==> src/rtl/vreg_port_arbiter.sv <==
// vreg_port_arbiter: round-robin two-requester sequencer for the single-port vector register file
module vreg_port_arbiter #(
    parameter int RD_LAT = 1
) (
    input  logic        clk,
    input  logic        rst,
    input  logic        r0_req,
    input  logic        r0_we,
    input  logic [1:0]  r0_addr,
    input  logic [63:0] r0_wdata,
    output logic        r0_gnt,
    output logic        r0_done,
    output logic [63:0] r0_rdata,
    input  logic        r1_req,
    input  logic        r1_we,
    input  logic [1:0]  r1_addr,
    input  logic [63:0] r1_wdata,
    output logic        r1_gnt,
    output logic        r1_done,
    output logic [63:0] r1_rdata,
    output logic [1:0]  rf_dir,
    output logic        rf_wren,
    output logic [63:0] rf_wdata,
    input  logic [63:0] rf_rdata,
    output logic        busy
);
    typedef enum logic [1:0] {IDLE, ISSUE, WAIT, RESP} state_t;
    state_t      state_q, state_d;
    logic        last_q, last_d;
    logic        own_q, own_d;
    logic        pick1;
    logic        r0_gnt_q, r0_gnt_d, r1_gnt_q, r1_gnt_d;
    logic        r0_done_q, r0_done_d, r1_done_q, r1_done_d;
    logic [63:0] r0_rdata_q, r0_rdata_d, r1_rdata_q, r1_rdata_d;
    logic [1:0]  dir_q, dir_d;
    logic        wren_q, wren_d;
    logic [63:0] wdata_q, wdata_d;
    logic [3:0]  cnt_q, cnt_d;
    logic        busy_q;

    // r1 wins only when it is alone or r0 was the previous owner
    assign pick1 = r1_req && (!r0_req || !last_q);

    // next state: arbitrate in IDLE, then walk the fixed issue/wait/response sequence
    always_comb begin
        state_d    = state_q;
        last_d     = last_q;
        own_d      = own_q;
        r0_gnt_d   = 1'b0;
        r1_gnt_d   = 1'b0;
        r0_done_d  = 1'b0;
        r1_done_d  = 1'b0;
        r0_rdata_d = r0_rdata_q;
        r1_rdata_d = r1_rdata_q;
        dir_d      = dir_q;
        wren_d     = 1'b0;
        wdata_d    = wdata_q;
        cnt_d      = cnt_q;
        case (state_q)
            IDLE: begin
                if (r0_req || r1_req) begin
                    state_d  = ISSUE;
                    own_d    = pick1;
                    last_d   = pick1;
                    r0_gnt_d = !pick1;
                    r1_gnt_d = pick1;
                    dir_d    = pick1 ? r1_addr : r0_addr;
                    wren_d   = pick1 ? r1_we : r0_we;
                    wdata_d  = pick1 ? r1_wdata : r0_wdata;
                end
            end
            ISSUE: begin
                state_d = WAIT;
                cnt_d   = 4'(RD_LAT);
            end
            WAIT: begin
                cnt_d = cnt_q - 4'd1;
                if (cnt_q == 4'd1) begin
                    state_d    = RESP;
                    r0_done_d  = !own_q;
                    r1_done_d  = own_q;
                    r0_rdata_d = own_q ? r0_rdata_q : rf_rdata;
                    r1_rdata_d = own_q ? rf_rdata : r1_rdata_q;
                end
            end
            default: state_d = IDLE;
        endcase
    end

    // state and registered outputs; reset abandons any transaction in flight
    always_ff @(posedge clk) begin
        if (rst) begin
            state_q    <= IDLE;
            last_q     <= 1'b1;
            own_q      <= 1'b0;
            r0_gnt_q   <= 1'b0;
            r1_gnt_q   <= 1'b0;
            r0_done_q  <= 1'b0;
            r1_done_q  <= 1'b0;
            r0_rdata_q <= '0;
            r1_rdata_q <= '0;
            dir_q      <= '0;
            wren_q     <= 1'b0;
            wdata_q    <= '0;
            cnt_q      <= '0;
            busy_q     <= 1'b0;
        end else begin
            state_q    <= state_d;
            last_q     <= last_d;
            own_q      <= own_d;
            r0_gnt_q   <= r0_gnt_d;
            r1_gnt_q   <= r1_gnt_d;
            r0_done_q  <= r0_done_d;
            r1_done_q  <= r1_done_d;
            r0_rdata_q <= r0_rdata_d;
            r1_rdata_q <= r1_rdata_d;
            dir_q      <= dir_d;
            wren_q     <= wren_d;
            wdata_q    <= wdata_d;
            cnt_q      <= cnt_d;
            busy_q     <= state_d != IDLE;
        end
    end

    assign r0_gnt   = r0_gnt_q;
    assign r1_gnt   = r1_gnt_q;
    assign r0_done  = r0_done_q;
    assign r1_done  = r1_done_q;
    assign r0_rdata = r0_rdata_q;
    assign r1_rdata = r1_rdata_q;
    assign rf_dir   = dir_q;
    assign rf_wren  = wren_q;
    assign rf_wdata = wdata_q;
    assign busy     = busy_q;
endmodule

==> config.mk <==
export PLATFORM = asap7
export DESIGN_NAME = vreg_port_arbiter
export DESIGN_NICKNAME = d
export VERILOG_FILES = /design/src/rtl/vreg_port_arbiter.sv
export SDC_FILE = /design/constraint.sdc
export NUM_CORES = 1
export LEC_CHECK = 0
export ABC_CLOCK_PERIOD_IN_PS = 443
export BUFFER_PORTS_ARGS = -buffer_cell BUFx2_ASAP7_75t_R
export CAP_MARGIN = 20
export CELL_PAD_IN_SITES_DETAIL_PLACEMENT = 2
export CELL_PAD_IN_SITES_GLOBAL_PLACEMENT = 2
export CORE_MARGIN = 1
export CORE_UTILIZATION = 31
export CORNER = WC
export CTS_BUF_LIST = BUFx16f_ASAP7_75t_R
export DETAILED_ROUTE_END_ITERATION = 8
export HOLD_SLACK_MARGIN = 3.0
export PLACE_DENSITY = 0.79
export SLEW_MARGIN = 20
export SYNTH_ARGS = -nofsm -noshare
export SYNTH_HDL_FRONTEND = slang
export SYNTH_SLANG_ARGS = --single-unit
==> constraint.sdc <==
# times in ps, capacitances in fF
create_clock -name clk -period 443 [get_ports clk]
set_input_delay 66.45 -clock clk [delete_from_list [all_inputs] [get_ports clk]]
set_output_delay 66.45 -clock clk [all_outputs]
set_load 1 [all_outputs]
==> results of run 1 <==
## cell usage in the layout (no fill, tap or decap)
cell type and instances:
OR5x2_ASAP7_75t_R 1, XOR2x2_ASAP7_75t_R 2, OAI21x1_ASAP7_75t_R 1, AO21x1_ASAP7_75t_R 71, BUFx2_ASAP7_75t_R 414, OR4x1_ASAP7_75t_R 1, BUFx3_ASAP7_75t_R 9, INVx1_ASAP7_75t_R 214
OR2x6_ASAP7_75t_R 1, NAND3x1_ASAP7_75t_R 1, BUFx6f_ASAP7_75t_R 12, AND2x2_ASAP7_75t_R 72, NAND2x1_ASAP7_75t_R 68, BUFx16f_ASAP7_75t_R 15, NOR2x1_ASAP7_75t_R 4, OR3x1_ASAP7_75t_R 7
OA211x2_ASAP7_75t_R 70, OA21x2_ASAP7_75t_R 259, CKINVDCx5p33_ASAP7_75t_R 1, INVx3_ASAP7_75t_R 1, AO32x1_ASAP7_75t_R 1, DFFHQNx1_ASAP7_75t_R 208, BUFx5_ASAP7_75t_R 3, AND3x1_ASAP7_75t_R 3
AND4x1_ASAP7_75t_R 2, INVx4_ASAP7_75t_R 1, OR4x2_ASAP7_75t_R 2, NOR3x1_ASAP7_75t_R 1, INVx2_ASAP7_75t_R 4, AND4x2_ASAP7_75t_R 3
## worst reg2reg max path, delay by kind of cell, from the launching register on
family / cells / stage delay (ps)
buffers and inverters: 3 / 148
AOI/OAI and AO/OA: 2 / 97
DFF: 1 / 83
and+or+nand+nor: 1 / 72
## cell families (layout without fill, tap and decap cells)
kind of cell	Yosys count	count (layout)	synth area share, %
compound gates	402	402	28.4
xor+xnor	2	2	0.222
buf+inv	366	674	18.9
flops	208	208	42.0
simple gates	166	166	10.4
## area by class of cell
type | instances | area (um^2) | share of cell area, %
Sequential cell | 208 | 60.7 | 35.8
Multi-Input combinational cell | 570 | 56.4 | 33.2
Timing Repair Buffer | 438 | 33.1 | 19.5
Inverter | 215 | 9.46 | 5.58
Clock buffer | 15 | 4.81 | 2.84
Tap cell | 158 | 4.61 | 2.72
Clock inverter | 6 | 0.612 | 0.361
## layer usage
layer,share of wire (%),wire [um]
M4,15,616
M2,39,1570
M5,4.6,182
M6,0,0
M7,0,0
M3,41,1610
## flip-flops by register name, indices dropped and copies added, names as in the netlist
register  cells
state_q       2
r1_gnt        1
rf_wren       1
r0_done       1
cnt_q         4
rf_dir        2
busy          1
rf_wdata     64
last_q        1
own_q         1
r1_done       1
r1_rdata     64
r0_gnt        1
r0_rdata     64
## worst paths after layout
| check | depth (start not counted) | from | to |
|---|---|---|---|
| setup / recovery | 6 | state_q[1]$_SDFF_PP0_ | rf_wdata[7]$_SDFFE_PP0P_ |
| hold reg to reg | 2 | r0_rdata[61]$_SDFFE_PP0P_ | r0_rdata[61]$_SDFFE_PP0P_ |
| setup reg to reg | 6 | state_q[1]$_SDFF_PP0_ | rf_wdata[7]$_SDFFE_PP0P_ |
| hold / removal | 2 | rst | cnt_q[0]$_SDFFE_PP0P_ |
## power by group through the flow
stage,registers [mW],logic (mW),clock network (mW)
final,0.516,0.295,0.344
after global routing,0.518,0.314,0.366
after CTS,0.517,0.300,0.351
after detailed placement,0.531,0.298,0
after global placement,0.530,0.296,0
after floorplan,0.530,0.211,0
## per-stage QoR
| step | std cells | total power [mW] | hold WS, ps | area [um^2] |
|---|---|---|---|---|
| 2_1_floorplan | 1144 | 0.741 | 99.6 | 144 |
| 3_3_place_gp | 1589 | 0.826 | 100 | 164 |
| 3_5_place_dp | 1589 | 0.829 | 101 | 164 |
| 4_1_cts | 1610 | 1.17 | 14.8 | 170 |
| 5_1_grt | 1610 | 1.20 | 17.9 | 170 |
| 6_report | 1610 | 1.16 | 19.2 | 170 |
==> results by group, run 1 <==
Run status
  • Status: complete, no violations

Synthesis
  • Flops & latches, synth: roughly 210
  • Dominant register cell in the synthesized netlist: DFFHQNx1_ASAP7_75t_R
  • Average footprint of a synthesized cell: between 0.1 and 0.15 um^2
  • Share of flip-flops with an asynchronous set or reset after synthesis: 0%
  • Post-Synthesis Net Count: roughly 1300
  • Mapped cell area: approximately 140 um^2
  • Leading cell type by number of instances after synthesis: OA21x2_ASAP7_75t_R
  • Top post-synthesis cells by area: DFFHQNx1_ASAP7_75t_R (42%), OA21x2_ASAP7_75t_R (18%), INVx1_ASAP7_75t_R (6.5%), BUFx6f_ASAP7_75t_R (6.4%), OA211x2_ASAP7_75t_R (5.7%)
  • Area share of the largest cell type after synthesis: roughly 42%
  • Commonest cells in the netlist: OA21x2_ASAP7_75t_R (259), INVx1_ASAP7_75t_R (214), DFFHQNx1_ASAP7_75t_R (208)
  • Seq/Total Area, Yosys: 42.0%
  • Post-Syn Instances: around 1100
  • Total of warnings raised by yosys: 1
  • Biggest area consumer among synthesized cells: DFFHQNx1_ASAP7_75t_R
  • Library cells used by synthesis: 26

Clock network
  • Number of clock sinks: 208
  • Maximum root-to-sink buffer count: 3
  • Cell chosen for the clock root: BUFx16f_ASAP7_75t_R
  • TritonCTS clock tree: done
  • Post-cts gate resize count: 0
  • Num CTS Buffers: 15
  • Setup fix buffers added after clock tree synthesis: 0
  • Clock slew seen by the registers of the worst setup and hold paths: between 15 and 20 ps
  • Hold bufs inserted after CTS: 0
  • H-tree level count: 1
  • Clock network latency to the later pin of the worst-skew pair: 93 ps

Floorplanning
  • Die Width: approximately 24 um
  • Die boundary height: 23.6 um
  • Die ar.: between 500 and 600 um^2
  • CORE AREA: roughly 460 um^2
  • Initial Utilization: 31.4%
  • Number of core rows: 79
  • Top-level I/O count: around 400

Placement
  • Worst-case setup slack after placement: between 40 and 50 ps
  • Count of port buffers added during placement: approximately 400
  • Routability-driven placement congestion ratio: about 0.56
  • Final HPWL from detailed placement: 3050 um

Drt
  • Number of DRC violations after detailed routing: 0
  • Drt wl/cell: approximately 2.5 um
  • Via/cell ratio: about 6.6
  • Detailed Route WL: just under 4000 um
  • Remaining antenna violation count: 0
  • Detailed-routing iteration count for the pre-antenna-repair pass: 3
  • Total via count after detailed routing: approximately 11000
  • Number of DRC markers in iteration 0: roughly 160

Power and ir drop
  • Power share of the combinational group: between 20% and 30%
  • Internal power contribution: 0.853 mW
  • Net switching component of the power: between 0.3 and 0.4 mW
  • Net switching share of the total power: between 20% and 30%
  • Static leakage: around 2400 nW
  • Power per Cell Area: about 6800 nW/um^2
  • Register share of total power: 44.7%
  • Clock network fraction of design power: ~30%
  • Worst IR Drop VDD: approximately 3.3 mV

Timing
  • Fin worst setup slack: 35.5 ps
  • Worst Clk Skew: 6.34 ps
  • Worst slew margin: a little under three fifths
  • Final setup viols: 0
  • Setup_tns: 0 ps
  • Fraction of the cycle the final worst path needs: roughly nine tenths
  • Max Freq: roughly 2500 MHz
  • Setup repair after global routing missed its margin: false
  • Count of pins over their slew limit: 0
  • Time the final worst path needs with I/O delays and setup: slightly above 400 ps
  • Slew at the pin closest to its max-slew limit: around 140 ps
  • Hold Vio Cnt, Final: 0

Setup path
  • Critical path data arrival time: ~500 ps
  • Highest cell delay on the worst timing path: 83 ps
  • Worst setup EP type: flop
  • Minimum setup slack among reg-to-reg paths: about 35 ps
  • WS Path Type: flop to flop
  • List of cells traversed by the critical path: BUFx2, INVx2, OR3x1, BUFx6f, AO21x1, OA21x2
  • Crit path buf inv count: 3
  • WP data required: between 500 and 600 ps
  • Crit-path max FO: 41
  • Top Family by Delay on Critical Path: buffers and inverters
  • Crit path max-delay cell type: DFFHQNx1_ASAP7_75t_R
  • Sort of element at the start of the critical path: flop

GRT
  • Busiest layer in global routing: M2
  • Routing usage on M4: under 10%
  • Maximum number of pins on one net before global-route repair: 59
  • GR Util M2: between 10% and 20%
  • Fraction of M3 tracks used by global routing: 14.8%
  • Overall routing resource usage: around 8.4%
  • Number of global-route vias before repair: between 10000 and 15000
  • Gr ovfl total: 0
  • Wire length of the first global-routing pass: roughly 6000 um

Layout
  • Ratio of cells with drive above 1 in the final layout: 59.9%
  • Diodes inserted: 0
  • Synthesis-to-layout area growth: 17.5%
  • Layout fillers: roughly 2800
  • Core occupancy in the finished layout: 36.9%
  • Number of nets in the finished design: approximately 1700

Worst hold path
  • Worst hold path class: input pin to flop

Run
  • MaxCap Viol Count: 0
Note: power is estimated with default switching activity, not from simulation.
==> run 2, diff against run 1 <==
- PLACE_DENSITY: 0.79 -> 0.83
- RECOVER_POWER: default -> 25
==> results by group, run 2 (same netlist as run 1, synthesis figures left out) <==
GRT
  • Overall routing resource usage: 8.53% (+0.17 points)
  • Wire length of the first global-routing pass: 6070 um (+1.3%)
  • Gr ovfl total: 0 (unchanged)
  • Maximum number of pins on one net before global-route repair: 47 (-20%)
  • Number of global-route vias before repair: 10600 (-0.15%)

Timing
  • Count of pins over their slew limit: 0 (unchanged)
  • Time the final worst path needs with I/O delays and setup: 418 ps (+10.4 ps)
  • Fin worst setup slack: 25.0 ps (-10.4 ps)
  • Max Freq: 2390 MHz (-2.5%)
  • Minimum hold slack: 19.8 ps (+0.658 ps)
  • Setup_tns: 0 ps (unchanged)
  • Slew at the pin closest to its max-slew limit: 156 ps (+12.0 ps)
  • Fraction of the cycle the final worst path needs: 94.4% (+2.4 points)
  • Worst Clk Skew: 7.33 ps (+0.991 ps)
  • Hold Vio Cnt, Final: 0 (unchanged)
  • Final setup viols: 0 (unchanged)
  • Worst slew margin: 51.3% (-3.7 points)
  • Setup repair after global routing missed its margin: false

Layout
  • Number of nets in the finished design: 1662 (+0.73%)
  • Layout fillers: 2747 (-1.9%)
  • Post-route standard cell area excluding fillers: 171 um^2 (+0.88%)
  • Leading cell type in the layout, fill and taps excluded: BUFx2_ASAP7_75t_R
  • Diodes inserted: 0 (unchanged)
  • Synthesis-to-layout area growth: 18.5%
  • Ratio of cells with drive above 1 in the final layout: 60.3% (+0.38 points)
  • Core occupancy in the finished layout: 37.2% (+0.32 points)
  • Leading cell types in the layout, fill and taps excluded: BUFx2_ASAP7_75t_R (423), OA21x2_ASAP7_75t_R (259), INVx1_ASAP7_75t_R (214), DFFHQNx1_ASAP7_75t_R (208), AND2x2_ASAP7_75t_R (72)

Clock network
  • Number of clock sinks: 208 (unchanged)
  • H-tree level count: 1 (unchanged)
  • Hold bufs inserted after CTS: 0 (unchanged)
  • Maximum root-to-sink buffer count: 3 (unchanged)
  • TritonCTS clock tree: done
  • Clock slew seen by the registers of the worst setup and hold paths: 24 ps (+4 ps)
  • Num CTS Buffers: 14 (-1)
  • Cell chosen for the clock root: BUFx16f_ASAP7_75t_R
  • Clock network latency to the later pin of the worst-skew pair: 94 ps (about the same)

Run
  • MaxCap Viol Count: 0 (unchanged)

Setup path
  • Sort of element at the start of the critical path: flop
  • R2R Path End: rf_wdata[10]$_SDFFE_PP0P_
  • Worst setup EP type: flop
  • WS Path Type: flop to flop
  • Startpoint of the worst-slack reg-to-reg timing path: state_q[1]$_SDFF_PP0_
  • Count of cells along the worst register-to-register path: 6 (unchanged)
  • Minimum setup slack among reg-to-reg paths: 25 ps (-10 ps)
  • Worst setup path end: rf_wdata[10]$_SDFFE_PP0P_
  • WP data required: 527 ps (about the same)
  • Crit-path max FO: 35 (-15%)
  • Critical path data arrival time: 502 ps (+10 ps)
  • CP startpoint: state_q[1]$_SDFF_PP0_

Placement
  • Count of port buffers added during placement: 401 (unchanged)
  • Final HPWL from detailed placement: 3180 um (+4.2%)
  • Placement-stage cell area: 165 um^2 (+0.74%)
  • Routability-driven placement congestion ratio: 0.563 (-0.30%)
  • Worst-case setup slack after placement: 15.6 ps (-28.0 ps)

Drt
  • Via/cell ratio: 6.54 (-0.78%)
  • Detailed Route WL: 4050 um (+2.0%)
  • Total via count after detailed routing: 10600 (+0.085%)
  • Detailed-routing iteration count for the pre-antenna-repair pass: 3 (unchanged)
  • Drt wl/cell: 2.50 um (+1.1%)
  • Remaining antenna violation count: 0 (unchanged)
  • Number of DRC markers in iteration 0: 192 (+18%)
  • Number of DRC violations after detailed routing: 0 (unchanged)

Power and ir drop
  • Power per Cell Area: 6860 nW/um^2 (+0.58%)
  • Static leakage: 2430 nW (+1.4%)
  • Worst IR Drop VDD: 3.77 mV (+13%)

Floorplanning
  • Number of core rows: 79 (unchanged)
  • CORE AREA: 460 um^2 (unchanged)
  • Initial Utilization: 31.4% (unchanged)
  • Die ar.: 556 um^2 (unchanged)
  • Die boundary height: 23.6 um (unchanged)
  • Die Width: 23.6 um (unchanged)
  • Top-level I/O count: 402 (unchanged)

Run status
  • Status: complete, no violations

Worst hold path
  • Worst hold path class: input pin to flop
## run 2: cell types whose count changed in the layout (fill, tap and decap cells not counted)
cell / change
INVx2_ASAP7_75t_R: +2
BUFx16f_ASAP7_75t_R: +1
BUFx5_ASAP7_75t_R: -3
INVx3_ASAP7_75t_R: -1
BUFx2_ASAP7_75t_R: +9
BUFx3_ASAP7_75t_R: -2
CKINVDCx5p33_ASAP7_75t_R: -1
BUFx6f_ASAP7_75t_R: +9
## run 2: cell type report
| cell class | count | area (um^2) | share of cell area [%] |
|---|---|---|---|
| inverters | 215 | 9.46 | 5.53 |
| flip-flops and latches | 208 | 60.7 | 35.5 |
| repair buffers | 451 | 34.5 | 20.2 |
| clock buffers | 16 | 5.13 | 3.00 |
| multi-input cells | 570 | 56.4 | 32.9 |
| well taps | 158 | 4.61 | 2.69 |
| clock inverters | 6 | 0.335 | 0.196 |
## run 2: per-stage QoR
step	total power, mW	cells
after detailed placement	0.834	1599
final	1.17	1624
after global placement	0.830	1599
after global routing	1.21	1624
after CTS	1.18	1621
after floorplan	0.741	1144
## run 2: worst min path at each step
stage | start | to | cells past startpoint | slack [ps]
after floorplan | rst | cnt_q[0]$_SDFFE_PP0P_ | 2 | 100
after global placement | r0_rdata[9]$_SDFFE_PP0P_ | r0_rdata[9]$_SDFFE_PP0P_ | 2 | 101
after detailed placement | r0_rdata[13]$_SDFFE_PP0P_ | r0_rdata[13]$_SDFFE_PP0P_ | 2 | 101
after CTS | rst | cnt_q[0]$_SDFFE_PP0P_ | 2 | 17
after global routing | rst | cnt_q[0]$_SDFFE_PP0P_ | 2 | 17
final | rst | cnt_q[0]$_SDFFE_PP0P_ | 2 | 20
## run 2: repair_timing
action                                  CTS  global route
resized for setup                         0             0
setup buffers                             0             3
endpoints found under the setup margin    0             3
hold endpoints to repair                  0             0
## run 2: critical path: stages, from the launching register on
cell                  delay, ps
DFFHQNx1_ASAP7_75t_R         86
BUFx2_ASAP7_75t_R            58
INVx2_ASAP7_75t_R            30
OR3x1_ASAP7_75t_R            77
BUFx6f_ASAP7_75t_R           57
AO21x1_ASAP7_75t_R           45
OA21x2_ASAP7_75t_R           36
## run 2: where the power goes
group	switching, mW	internal, mW	leakage [nW]
Sequential	0.0122	0.503	548
Clock	0.157	0.197	117
Combinational	0.133	0.168	1770
Total	0.303	0.868	2430
## run 2: per-layer routing
metal	global-route usage [%]	up-vias	wire length, um
M1	-	4207	-
M3	15.8	641	1730
M7	0	-	0
M4	5.62	183	589
M2	18.5	5598	1560
M5	2.17	0	178
M6	0	0	0
